File: src/rtl/lt_result_packer.sv
// lt_result_packer
//
// Collects the 1-bit result stream of the registered 16-bit less-than stage.
// The upstream valid strobe is delayed by LATENCY cycles so it lines up with
// the matching result. Qualified results are packed LSB-first into
// WORD_WIDTH-bit words. Each full word, or each partial word emitted by a
// flush, is written to a first-word fall-through FIFO. The upstream stage
// cannot stall, so a word that finds the FIFO full is dropped and sets a
// sticky overflow flag.
//
// Ports
//   clk          clock, all state updates on the rising edge
//   rst_n        asynchronous active-low reset
//   in_valid_i   operands presented to the upstream stage this cycle
//   result_i     upstream less-than result, used only when the delayed valid is high
//   flush_i      single-cycle request to emit the partial word
//   out_valid_o  FIFO head word available
//   out_ready_i  consumer accepts the head word
//   out_data_o   head word, bit i = i-th packed result, unused high bits 0
//   out_bits_o   number of valid bits in out_data_o (1..WORD_WIDTH)
//   overflow_o   sticky, set when any word is dropped
//
// Handshake: a word transfers on every rising edge where out_valid_o and
// out_ready_i are both high. While out_valid_o is high and out_ready_i is low,
// out_data_o and out_bits_o hold stable. While out_valid_o is low, both are 0.
module lt_result_packer #(
    parameter  int LATENCY    = 4,
    parameter  int WORD_WIDTH = 16,
    parameter  int FIFO_DEPTH = 4,
    localparam int BITS_W     = $clog2(WORD_WIDTH + 1)
) (
    input  logic                  clk,
    input  logic                  rst_n,
    input  logic                  in_valid_i,
    input  logic                  result_i,
    input  logic                  flush_i,
    output logic                  out_valid_o,
    input  logic                  out_ready_i,
    output logic [WORD_WIDTH-1:0] out_data_o,
    output logic [BITS_W-1:0]     out_bits_o,
    output logic                  overflow_o
);

    localparam int CNT_W = $clog2(WORD_WIDTH);
    localparam int PTR_W = (FIFO_DEPTH > 1) ? $clog2(FIFO_DEPTH) : 1;
    localparam int OCC_W = $clog2(FIFO_DEPTH + 1);

    // Valid delay line
    logic [LATENCY-1:0]    vld_q, vld_d;
    logic [LATENCY:0]      vld_shift;
    logic                  q_valid;

    // Packing state
    logic [WORD_WIDTH-1:0] pack_q, pack_d;
    logic [CNT_W-1:0]      bit_cnt_q, bit_cnt_d;
    logic [WORD_WIDTH-1:0] pack_with_bit;
    logic [BITS_W-1:0]     eff_cnt;
    logic                  word_full;
    logic                  push;

    // FIFO state
    logic [WORD_WIDTH-1:0] data_mem [FIFO_DEPTH];
    logic [BITS_W-1:0]     bits_mem [FIFO_DEPTH];
    logic [PTR_W-1:0]      wr_ptr_q, wr_ptr_d;
    logic [PTR_W-1:0]      rd_ptr_q, rd_ptr_d;
    logic [OCC_W-1:0]      occ_q, occ_d;
    logic                  overflow_q, overflow_d;
    logic                  pop;
    logic                  accept;

    function automatic logic [PTR_W-1:0] ptr_inc(input logic [PTR_W-1:0] p);
        if (p == PTR_W'(FIFO_DEPTH - 1)) begin
            return '0;
        end
        return p + PTR_W'(1);
    endfunction

    // The extra low bit lets the same expression serve LATENCY == 1.
    assign vld_shift = {vld_q, in_valid_i};
    assign vld_d     = vld_shift[LATENCY-1:0];
    assign q_valid   = vld_q[LATENCY-1];

    always_comb begin
        pack_with_bit = pack_q;
        if (q_valid) begin
            pack_with_bit[bit_cnt_q] = result_i;
        end
        // Count including the bit qualified this cycle. It equals WORD_WIDTH
        // exactly when the word completes, so it doubles as the pushed length.
        eff_cnt   = BITS_W'(bit_cnt_q) + BITS_W'(q_valid);
        word_full = q_valid && (bit_cnt_q == CNT_W'(WORD_WIDTH - 1));
        // A flush on the completing edge adds nothing: the full word is pushed.
        push      = word_full || (flush_i && (eff_cnt != '0));

        pack_d    = pack_q;
        bit_cnt_d = bit_cnt_q;
        if (push) begin
            pack_d    = '0;
            bit_cnt_d = '0;
        end else if (q_valid) begin
            pack_d    = pack_with_bit;
            bit_cnt_d = bit_cnt_q + CNT_W'(1);
        end
    end

    assign out_valid_o = (occ_q != '0);
    assign pop         = out_valid_o && out_ready_i;
    // A full FIFO still takes the word when the head leaves on the same edge.
    assign accept      = push && ((occ_q != OCC_W'(FIFO_DEPTH)) || pop);

    always_comb begin
        wr_ptr_d   = accept ? ptr_inc(wr_ptr_q) : wr_ptr_q;
        rd_ptr_d   = pop    ? ptr_inc(rd_ptr_q) : rd_ptr_q;
        occ_d      = occ_q;
        if (accept && !pop) begin
            occ_d = occ_q + OCC_W'(1);
        end else if (pop && !accept) begin
            occ_d = occ_q - OCC_W'(1);
        end
        overflow_d = overflow_q || (push && !accept);
    end

    always_ff @(posedge clk or negedge rst_n) begin
        if (!rst_n) begin
            vld_q      <= '0;
            pack_q     <= '0;
            bit_cnt_q  <= '0;
            wr_ptr_q   <= '0;
            rd_ptr_q   <= '0;
            occ_q      <= '0;
            overflow_q <= 1'b0;
        end else begin
            vld_q      <= vld_d;
            pack_q     <= pack_d;
            bit_cnt_q  <= bit_cnt_d;
            wr_ptr_q   <= wr_ptr_d;
            rd_ptr_q   <= rd_ptr_d;
            occ_q      <= occ_d;
            overflow_q <= overflow_d;
        end
    end

    // Storage needs no reset: the outputs are gated by out_valid_o.
    always_ff @(posedge clk) begin
        if (accept) begin
            data_mem[wr_ptr_q] <= pack_with_bit;
            bits_mem[wr_ptr_q] <= eff_cnt;
        end
    end

    assign out_data_o = out_valid_o ? data_mem[rd_ptr_q] : '0;
    assign out_bits_o = out_valid_o ? bits_mem[rd_ptr_q] : '0;
    assign overflow_o = overflow_q;

endmodule

File: config.mk
export PLATFORM = asap7
export DESIGN_NAME = lt_result_packer
export DESIGN_NICKNAME = d
export VERILOG_FILES = /design/src/rtl/lt_result_packer.sv
export SDC_FILE = /design/constraint.sdc
export NUM_CORES = 1
export LEC_CHECK = 0
export BUFFER_PORTS_ARGS = -buffer_cell BUFx2_ASAP7_75t_R
export CAP_MARGIN = 20
export CORE_ASPECT_RATIO = 1.4
export CORE_MARGIN = 3
export CORE_UTILIZATION = 55
export CORNER = BC
export CTS_BUF_LIST = BUFx2_ASAP7_75t_R
export DETAILED_ROUTE_END_ITERATION = 8
export HOLD_SLACK_MARGIN = 8.0
export PLACE_DENSITY = 0.79
export SLEW_MARGIN = 20
export SYNTH_ARGS = -nofsm -noshare
export SYNTH_HDL_FRONTEND = slang
export SYNTH_SLANG_ARGS = --single-unit
File: constraint.sdc
# times in ps, capacitances in fF
create_clock -name clk -period 390 [get_ports clk]
set_clock_uncertainty 10 [all_clocks]
set_input_delay 58.5 -clock clk [delete_from_list [all_inputs] [get_ports clk]]
set_output_delay 58.5 -clock clk [all_outputs]
set_load 2 [all_outputs]
==> run summary, run 1 <==
Simple-gate portion of the synthesized area = 20.5%
Reg power frac = 41.1%
Final Setup Violations = 0
Hold Path Class = in -> async
CP endpoint kind = primary output
Total Power = 0.00225 W
MaxCap Viol Count = 0
Syn avg cell area = 0.133 µm²
M3 usage = 10.8%
# DRC = 0
Post-CTS Resized = 0
Clock buffer count from CTS = 17
Total wire length = 1.47 mm
Post-synthesis compound-gate area fraction = 24.0%
CTS root buf = BUFx2
WP data required = 322 ps
P_sw = 0.000807 W
Area share of xor/xnor cells in the synthesized design = 1.51%
I/O Buffers = 28
GRT M4 Usage = 1.70%
CTS tree = done
Clock power share = 12.5%
Ratio of cells with drive above 1 in the final layout = 36.6%
Yosys reg bits = 116
Switching share of total power = 35.8%
Fmax = 2980 MHz
Layout Nets = 687
Die span in x = 16.5 µm
Outcome = finished clean
Yosys cell types = 27
Clock-pin slew on the worst setup and hold paths = 26 ps
Setup WS pre-CTS = 103 ps
Initial Util = 56.8%
Post-DP HPWL = 1.02 mm
Peak VDD IR = 9.07 mV
RSZ-0062 raised after global routing = false
Startpoint types = register
Die height = 20.7 µm
Period utilization = 86.0%
Slew at the pin closest to its max-slew limit = 132 ps
Static leakage = 49.9 nW
Synth Instances = 637
Crit path arrival time = 267 ps
TNS Setup = 0 ps
Critical Path Fanout Max = 23
Largest family of logic cells by synthesized area = compound AO/OA/AOI/OAI gates
Drt first pass iters = 4
I/O pin cnt = 29
Grt peak-use layer = M2
Critical path type = reg -> out
Post-synthesis share of cell area spent on full adders, half adders and majority gates = 0%
Largest net degree at the start of global routing = 43
Routed vias = 5448
Synth-to-Final Area Change = 5.71%
Clk sinks = 116
Finished Cell Area = 89.6 µm²
Clock latency on the worst-skew pair = 59 ps
Longest Clk Path Bufs = 2
Die Footprint = 341 µm²
Pint = 0.00145 W
DR WL/cell = 1.84 µm
Post-synthesis sequential area ratio = 43.2%
Synth Cell Area = 84.7 µm²
Routability cong. = 0.547
H-tree Lvls = 4
Max transition margin = 58.9%
GRT Util Overall = 5.22%
Setup slack after layout = 54.5 ps
Final hold vios = 0
Initial drt markers = 84
Total core area = 149 µm²
Post-CTS Setup Repair Bufs = 0
Cell row count = 53
Power per cell area = 25200 nW/µm²
GR Overflow Total = 0
ANT nets after route = 0
Minimum clock period = 335 ps
First-pass GRT wire length = 2.39 mm
Vias in the first global route = 4982
Count of pins over their slew limit = 0
Post-CTS Hold Fix Bufs = 4
Logic pwr share = 46.4%
Synth warn = 1
Via density = 6.81
Cell Area, Placed = 86.4 µm²
GR Layer Usage M2 = 11.5%
Inserted Diodes = 0
-- cell families (layout without fill, tap and decap cells) --
kind of cell	Yosys count	after routing
and+or+nand+nor	195	195
other	1	32
AOI/OAI and AO/OA	192	192
buffers and inverters	125	151
DFF	116	116
xor gates and xnor gates	8	8
-- layer usage --
layer  wire (µm)  vias up
M6             0        0
M1             -     2169
M4           121       31
M2           562     3001
M3           758      247
M5            29        0
M7             0        -
-- final cells by class --
type,instances,area [µm²]
clock inverters,15,1.53
fillers,813,59.6
repair buffers,44,3.43
multi-input cells,395,39.0
well taps,106,3.09
tie cells,32,1.40
flip-flops and latches,116,36.6
inverters,75,3.28
clock buffers,17,1.24
-- worst paths after layout --
check	start	end	slack [ps]	cells after the start
worst max-delay path	rd_ptr_q[1]$_DFFE_PN0P_	out_data_o[10]	55	5
worst min register to register	vld_q[2]$_DFF_PN0_	vld_q[3]$_DFF_PN0_	22	1
max in group asynchronous	rst_n	wr_ptr_q[0]$_DFFE_PN0P_	328	2
worst max register to register	bit_cnt_q[1]$_DFFE_PN0P_	data_mem[3][6]$_DFFE_PP_	96	6
worst min-delay path	rst_n	pack_q[10]$_DFFE_PN0P_	12	2
min in group clk	flush_i	bit_cnt_q[1]$_DFFE_PN0P_	14	3
-- sequential cells by signal (all words and copies together), names as in the netlist, 2 cells and up --
name	cells
data_mem	64
bits_mem	20
pack_q	16
bit_cnt_q	4
vld_q	4
occ_q	3
rd_ptr_q	2
wr_ptr_q	2
-- synthesized netlist by cell type --
| cell type | number | area share (%) |
|---|---|---|
| DFFHQNx1 | 84 | 29 |
| OR4x1 | 5 | 0.60 |
| BUFx6f | 5 | 0.86 |
| AND2x2 | 9 | 0.93 |
| AO21x1 | 16 | 1.7 |
| OR3x1 | 5 | 0.52 |
| BUFx4f | 2 | 0.28 |
| AOI21x1 | 1 | 0.14 |
| OAI21x1 | 2 | 0.28 |
| BUFx3 | 13 | 1.3 |
| XOR2x2 | 1 | 0.19 |
| NAND2x1 | 142 | 15 |
| NOR2x1 | 11 | 1.1 |
| AND3x1 | 10 | 1.0 |
| OR2x2 | 3 | 0.31 |
| BUFx2 | 22 | 1.9 |
| INVx1 | 75 | 3.9 |
| OA211x2 | 45 | 6.2 |
| DFFASRHQNx1 | 32 | 14 |
| OA21x2 | 112 | 13 |
| OR5x1 | 5 | 0.69 |
| AND4x1 | 4 | 0.48 |
| XNOR2x2 | 7 | 1.3 |
| AND2x4 | 1 | 0.17 |
| TIEHIx1 | 1 | 0.052 |
| BUFx12f | 8 | 2.5 |
| AO32x1 | 16 | 2.2 |
-- metrics by stage --
stage	util [%]	hold WS, ps	cells
floorplan	-	20.8	668
global placement	58.0	21.5	763
detailed placement	58.0	22.0	763
CTS	60.0	8.05	799
global route	60.1	10.7	800
finish	60.1	11.8	800
-- power by group through the flow --
stage,Sequential [W],Clock [W],Combinational [W]
6_report,0.000926,0.000282,0.00105
5_1_grt,0.000938,0.000299,0.00110
4_1_cts,0.000927,0.000284,0.00106
3_5_place_dp,0.000944,0,0.00105
3_3_place_gp,0.000941,0,0.00104
2_1_floorplan,0.000911,0,0.000962
-- placed cells by master (no fill, tap or decap), types with 7 or more instances in the layout --
cell type    Yosys  routed
NAND2x1        142     142
OA21x2         112     112
DFFHQNx1        84      84
INVx1           75      75
BUFx2           22      50
OA211x2         45      45
DFFASRHQNx1     32      32
TIEHIx1          1      32
AO21x1          16      16
AO32x1          16      16
NOR2x1          11      11
AND3x1          10      10
BUFx3           13      10
AND2x2           9       9
XNOR2x2          7       7
-- critical path: stages, from the launching register on --
cell and delay, ps:
DFFASRHQNx1 42, BUFx3 27, INVx1 46, OA211x2 51, OA21x2 17, BUFx2 16
Power figures use the tool's default switching activity.
==> run 2, diff against run 1 <==
==> constraint.sdc (replaced) <==
# times in ps, capacitances in fF
create_clock -name clk -period 400 [get_ports clk]
set_clock_uncertainty 10 [all_clocks]
set_input_delay 60 -clock clk [delete_from_list [all_inputs] [get_ports clk]]
set_output_delay 60 -clock clk [all_outputs]
set_load 2 [all_outputs]
==> run 2 against run 1 <==
Via count increased by 1.2%. Total power decreased by 2.9%. Final cell count increased by 0.25%. Critical path depth unchanged. Register-to-register slack improved by 7 ps. Sequential power decreased by 2.3%. Hold slack improved by 0.86 ps. Routed wire length increased by 0.20%. Sequential share of layout area increased by 0.080 points. Clock power decreased by 8.5%. Setup slack improved by 11 ps. Utilization decreased by 0.12 points. Critical path type unchanged. Largest power group unchanged.
==> run summary, run 2 (same netlist as run 1, synthesis figures left out) <==
Outcome = finished clean
Finished Cell Area = 89.4 µm²
Final non-filler cell total = 802
WP data required = 330 ps
I/O pin cnt = 29
Vias in the first global route = 5060
Ratio of cells with drive above 1 in the final layout = 36.8%
Largest net degree at the start of global routing = 43
Critical path type = reg -> out
Clock-pin slew on the worst setup and hold paths = 24 ps
Commonest non-fill, non-tap cell in the layout = NAND2x1
Switching share of total power = 35.5%
Pint = 0.00141 W
Clock power share = 11.8%
Fmax = 2990 MHz
GRT Util Overall = 5.34%
# DRC = 0
Hold Path End = rd_ptr_q[0]$_DFFE_PN0P_
Top Registers = data_mem x64, bits_mem x20, pack_q x16
Clock latency on the worst-skew pair = 58 ps
Placed Cells = 766
Power per cell area = 24500 nW/µm²
Longest Clk Path Bufs = 2
Final hold vios = 0
Min-delay src = out_ready_i
Synth-to-Final Area Change = 5.51%
Hold Path Class = in -> reg
MaxCap Viol Count = 0
H-tree Lvls = 4
GR Overflow Total = 0
Crit Reg-Reg Startpoint = bit_cnt_q[0]$_DFFE_PN0P_
R2R depth = 6
Clock buffer count from CTS = 17
Via density = 6.87
Minimum clock period = 334 ps
Die Footprint = 341 µm²
Max reg flops = 64
Multi-input logic area = 39.0 µm²
Initial Util = 56.8%
Post-DP HPWL = 1.03 mm
Cell Area, Placed = 86.7 µm²
Final Setup Violations = 0
Slew at the pin closest to its max-slew limit = 145 ps
Total core area = 149 µm²
Post-CTS Resized = 0
Reg power frac = 41.4%
Setup WS pre-CTS = 104 ps
CP endpoint kind = primary output
First-pass GRT wire length = 2.44 mm
Setup slack after layout = 66.0 ps
Post-CTS Setup Repair Bufs = 0
Cell row count = 53
Static leakage = 50.0 nW
Drt first pass iters = 3
Clk sinks = 116
Startpoint types = register
I/O Buffers = 28
Post-CTS Hold Fix Bufs = 3
Critical Path Fanout Max = 23
RSZ-0062 raised after global routing = false
Crit Reg-Reg Endpoint = data_mem[3][11]$_DFFE_PP_
ANT nets after route = 0
Total wire length = 1.47 mm
Inserted Diodes = 0
P_sw = 0.000777 W
Logic pwr share = 46.8%
Period utilization = 83.5%
Routability cong. = 0.539
Most frequent cells in the layout = 142 x NAND2x1, 112 x OA21x2, 84 x DFFHQNx1, 75 x INVx1, 49 x BUFx2
Crit path arrival time = 264 ps
CTS root buf = BUFx2
TNS Setup = 0 ps
Layout Nets = 689
WHS Path Cells = 3
CTS tree = done
Initial drt markers = 111
Storage cell area = 36.6 µm²
Count of pins over their slew limit = 0
Max transition margin = 54.8%
R2R Setup Slk = 103 ps
Die height = 20.7 µm
Routed vias = 5513
DR WL/cell = 1.84 µm
Fillers = 746
Die span in x = 16.5 µm
Peak VDD IR = 8.31 mV
Top reg by flops = data_mem
-- run 2: metal layers --
metal / up-vias / wire length (µm) / GRT usage, %
M3: 277 / 760 / 11.1
M1: 2173 / - / -
M2: 3033 / 561 / 11.8
M5: 0 / 25 / 1.25
M4: 30 / 126 / 1.64
M6: 0 / 0 / 0
M7: - / 0 / 0
-- run 2: final cells by class --
cell class / instances / share of cell area (%)
inverters: 75 / 3.67
flip-flops and latches: 116 / 41.0
repair buffers: 46 / 4.05
clock buffers: 17 / 1.39
multi-input cells: 395 / 43.6
well taps: 106 / 3.46
clock inverters: 15 / 1.30
tie cells: 32 / 1.57
-- run 2: worst max path at each step --
stage | from | slack (ps) | end | depth (start not counted)
after global placement | flush_i | 108 | data_mem[2][11]$_DFFE_PP_ | 7
final | rd_ptr_q[1]$_DFFE_PN0P_ | 66 | out_data_o[11] | 5
after global routing | rd_ptr_q[1]$_DFFE_PN0P_ | 53 | out_data_o[11] | 5
after detailed placement | flush_i | 104 | data_mem[2][11]$_DFFE_PP_ | 7
after CTS | rd_ptr_q[1]$_DFFE_PN0P_ | 63 | out_data_o[11] | 5
after floorplan | out_ready_i | 174 | bits_mem[2][4]$_DFFE_PP_ | 8
-- run 2: per-stage QoR --
| stage | hold WS, ps | util, % | power [W] |
|---|---|---|---|
| floorplan | 20.8 | - | 0.00183 |
| global placement | 21.4 | 58.1 | 0.00194 |
| detailed placement | 21.5 | 58.1 | 0.00195 |
| CTS | 10.3 | 59.9 | 0.00220 |
| global route | 8.93 | 59.9 | 0.00227 |
| finish | 12.7 | 59.9 | 0.00219 |
-- run 2: power groups by stage --
stage	registers (W)	logic [W]	clock network [W]
2_1_floorplan	0.000888	0.000938	0
3_3_place_gp	0.000919	0.00102	0
3_5_place_dp	0.000921	0.00103	0
4_1_cts	0.000905	0.00103	0.000261
5_1_grt	0.000917	0.00108	0.000275
6_report	0.000905	0.00102	0.000258
-- run 2: critical path, stage by stage, from the launching register on --
cell	delay, ps
DFFASRHQNx1	42
BUFx3	24
INVx1	46
OA211x2	50
OA21x2	17
BUFx2	16
==> run 3, diff against run 2 <==
==> constraint.sdc (replaced) <==
# times in ps, capacitances in fF
create_clock -name clk -period 330 [get_ports clk]
set_clock_uncertainty 10 [all_clocks]
set_input_delay 49.5 -clock clk [delete_from_list [all_inputs] [get_ports clk]]
set_output_delay 49.5 -clock clk [all_outputs]
set_load 2 [all_outputs]
==> run 3 against run 2 <==
Count of clock-buffer cells in the layout increased by 2. Sequential power increased by 20%. Design area increased by 0.42%. Final cell count increased by 0.37%. Critical endpoint unchanged. Largest cell class unchanged.
==> run summary, run 3 (same netlist as run 1, synthesis figures left out) <==
Outcome = finished clean
CP endpoint kind = primary output
Total wire length = 1.47 mm
Crit path arrival time = 246 ps
Finished Core Util = 60.2%
GRT Util Overall = 5.37%
Most frequent cells in the layout = 142 x NAND2x1, 112 x OA21x2, 84 x DFFHQNx1, 74 x INVx1, 55 x BUFx2
First-pass GRT wire length = 2.48 mm
GR Overflow Total = 0
ANT nets after route = 0
TNS Setup = 0 ps
Final non-filler cell total = 805
Min Hold Slack = 12.9 ps
Die Footprint = 341 µm²
Total Power = 0.00264 W
RSZ-0062 raised after global routing = false
Final hold vios = 0
Layout Nets = 693
Cell row count = 53
I/O pin cnt = 29
Period utilization = 92.6%
Critical Path Fanout Max = 24
Longest Clk Path Bufs = 2
Slew at the pin closest to its max-slew limit = 105 ps
Count of pins over their slew limit = 0
Total core area = 149 µm²
Placed Cells = 766
Ratio of cells with drive above 1 in the final layout = 37.2%
Critical Path Source = rd_ptr_q[0]$_DFFE_PN0P_
Max reg flops = 64
Top Registers = data_mem x64, bits_mem x20, pack_q x16
Top reg by flops = data_mem
Post-CTS Setup Repair Bufs = 0
Fmax = 3270 MHz
Initial drt markers = 132
Inserted Diodes = 0
Via density = 6.86
Peak VDD IR = 12.0 mV
Routed vias = 5524
CTS tree = done
CTS root buf = BUFx2
# DRC = 0
CP cell instances = BUFx6f > NAND2x1 > OA211x2 > OA21x2 > BUFx2
Min-delay src = in_valid_i
Power per cell area = 29400 nW/µm²
Max transition margin = 67.1%
H-tree Lvls = 4
Clock-pin slew on the worst setup and hold paths = 24 ps
Clk sinks = 116
Commonest non-fill, non-tap cell in the layout = NAND2x1
Hold Path Class = in -> reg
CP top delay family = flip-flops
I/O Buffers = 28
Die span in x = 16.5 µm
Largest net degree at the start of global routing = 43
Synth-to-Final Area Change = 5.95%
MaxCap Viol Count = 0
Buf+Inv Stages, Crit Path = 2
DR WL/cell = 1.83 µm
Post-DP HPWL = 1.02 mm
Worst path slowest cell = DFFASRHQNx1
Final Setup Violations = 0
Static leakage = 50.5 nW
Routability cong. = 0.529
Crit Reg-Reg Startpoint = bit_cnt_q[0]$_DFFE_PN0P_
Critical path type = reg -> out
Initial Util = 56.8%
Minimum clock period = 306 ps
Clock buffer count from CTS = 17
Drt first pass iters = 2
Clock latency on the worst-skew pair = 58 ps
Crit path largest cell delay = 78 ps
Startpoint types = register
Die height = 20.7 µm
Vias in the first global route = 5171
WP data required = 271 ps
[run 3: cell count changes in the layout (fill, tap and decap cells not counted), sizes merged]
cell	delta
INV	-3
BUF	+6
[run 3: worst reg2reg max path: cells and delay by family (launching register included)]
kind,cells,stage delay [ps]
and+or+nand+nor,3,117
AOI/OAI and AO/OA,2,53
buffers and inverters,1,29
DFF,1,69
[run 3: area by class of cell]
class | count | area, µm²
Fill cell | 826 | 59.4
Multi-Input combinational cell | 395 | 39.0
Sequential cell | 116 | 36.6
Timing Repair Buffer | 50 | 4.14
Inverter | 75 | 3.30
Tap cell | 106 | 3.09
Tie cell | 32 | 1.40
Clock buffer | 19 | 1.39
Clock inverter | 12 | 0.860
[run 3: worst paths after layout]
check                      cells past startpoint                        end  slack [ps]
setup / recovery                               5             out_data_o[11]          24
hold / removal                                 4         vld_q[0]$_DFF_PN0_          13
setup reg to reg                               6  data_mem[2][10]$_DFFE_PP_          43
hold reg to reg                                1         vld_q[2]$_DFF_PN0_          22
max in group asynchronous                      4     pack_q[11]$_DFFE_PN0P_         243
min in group asynchronous                      3     pack_q[12]$_DFFE_PN0P_          17
[run 3: report_power, final]
part	internal [W]	total [W]	leakage, nW	switching [W]
clock	0.0000928	0.000298	1.40	0.000205
sequential	0.000895	0.00109	16.2	0.000197
combinational	0.000720	0.00124	32.9	0.000525
[run 3: routing by layer]
metal / up-vias / track usage [%] / routed length [µm]
M1: 2180 / - / -
M7: - / 0 / 0
M2: 3041 / 12.0 / 558
M6: 0 / 0 / 0
M3: 268 / 11.2 / 768
M4: 35 / 1.58 / 119
M5: 0 / 1.19 / 26
[run 3: repair_timing]
action | in CTS | in global routing
hold buffers | 8 | 0
resized for setup | 0 | 1
endpoints found under the hold margin | 37 | 0
endpoints found under the setup margin | 0 | 21
[run 3: per-stage QoR]
step | area [µm²] | setup slack (ps)
final | 89.8 | 24.5
after global routing | 89.8 | 14.7
after CTS | 89.8 | 4.50
after detailed placement | 86.9 | 54.5
after global placement | 86.9 | 57.9
after floorplan | 86.1 | 113
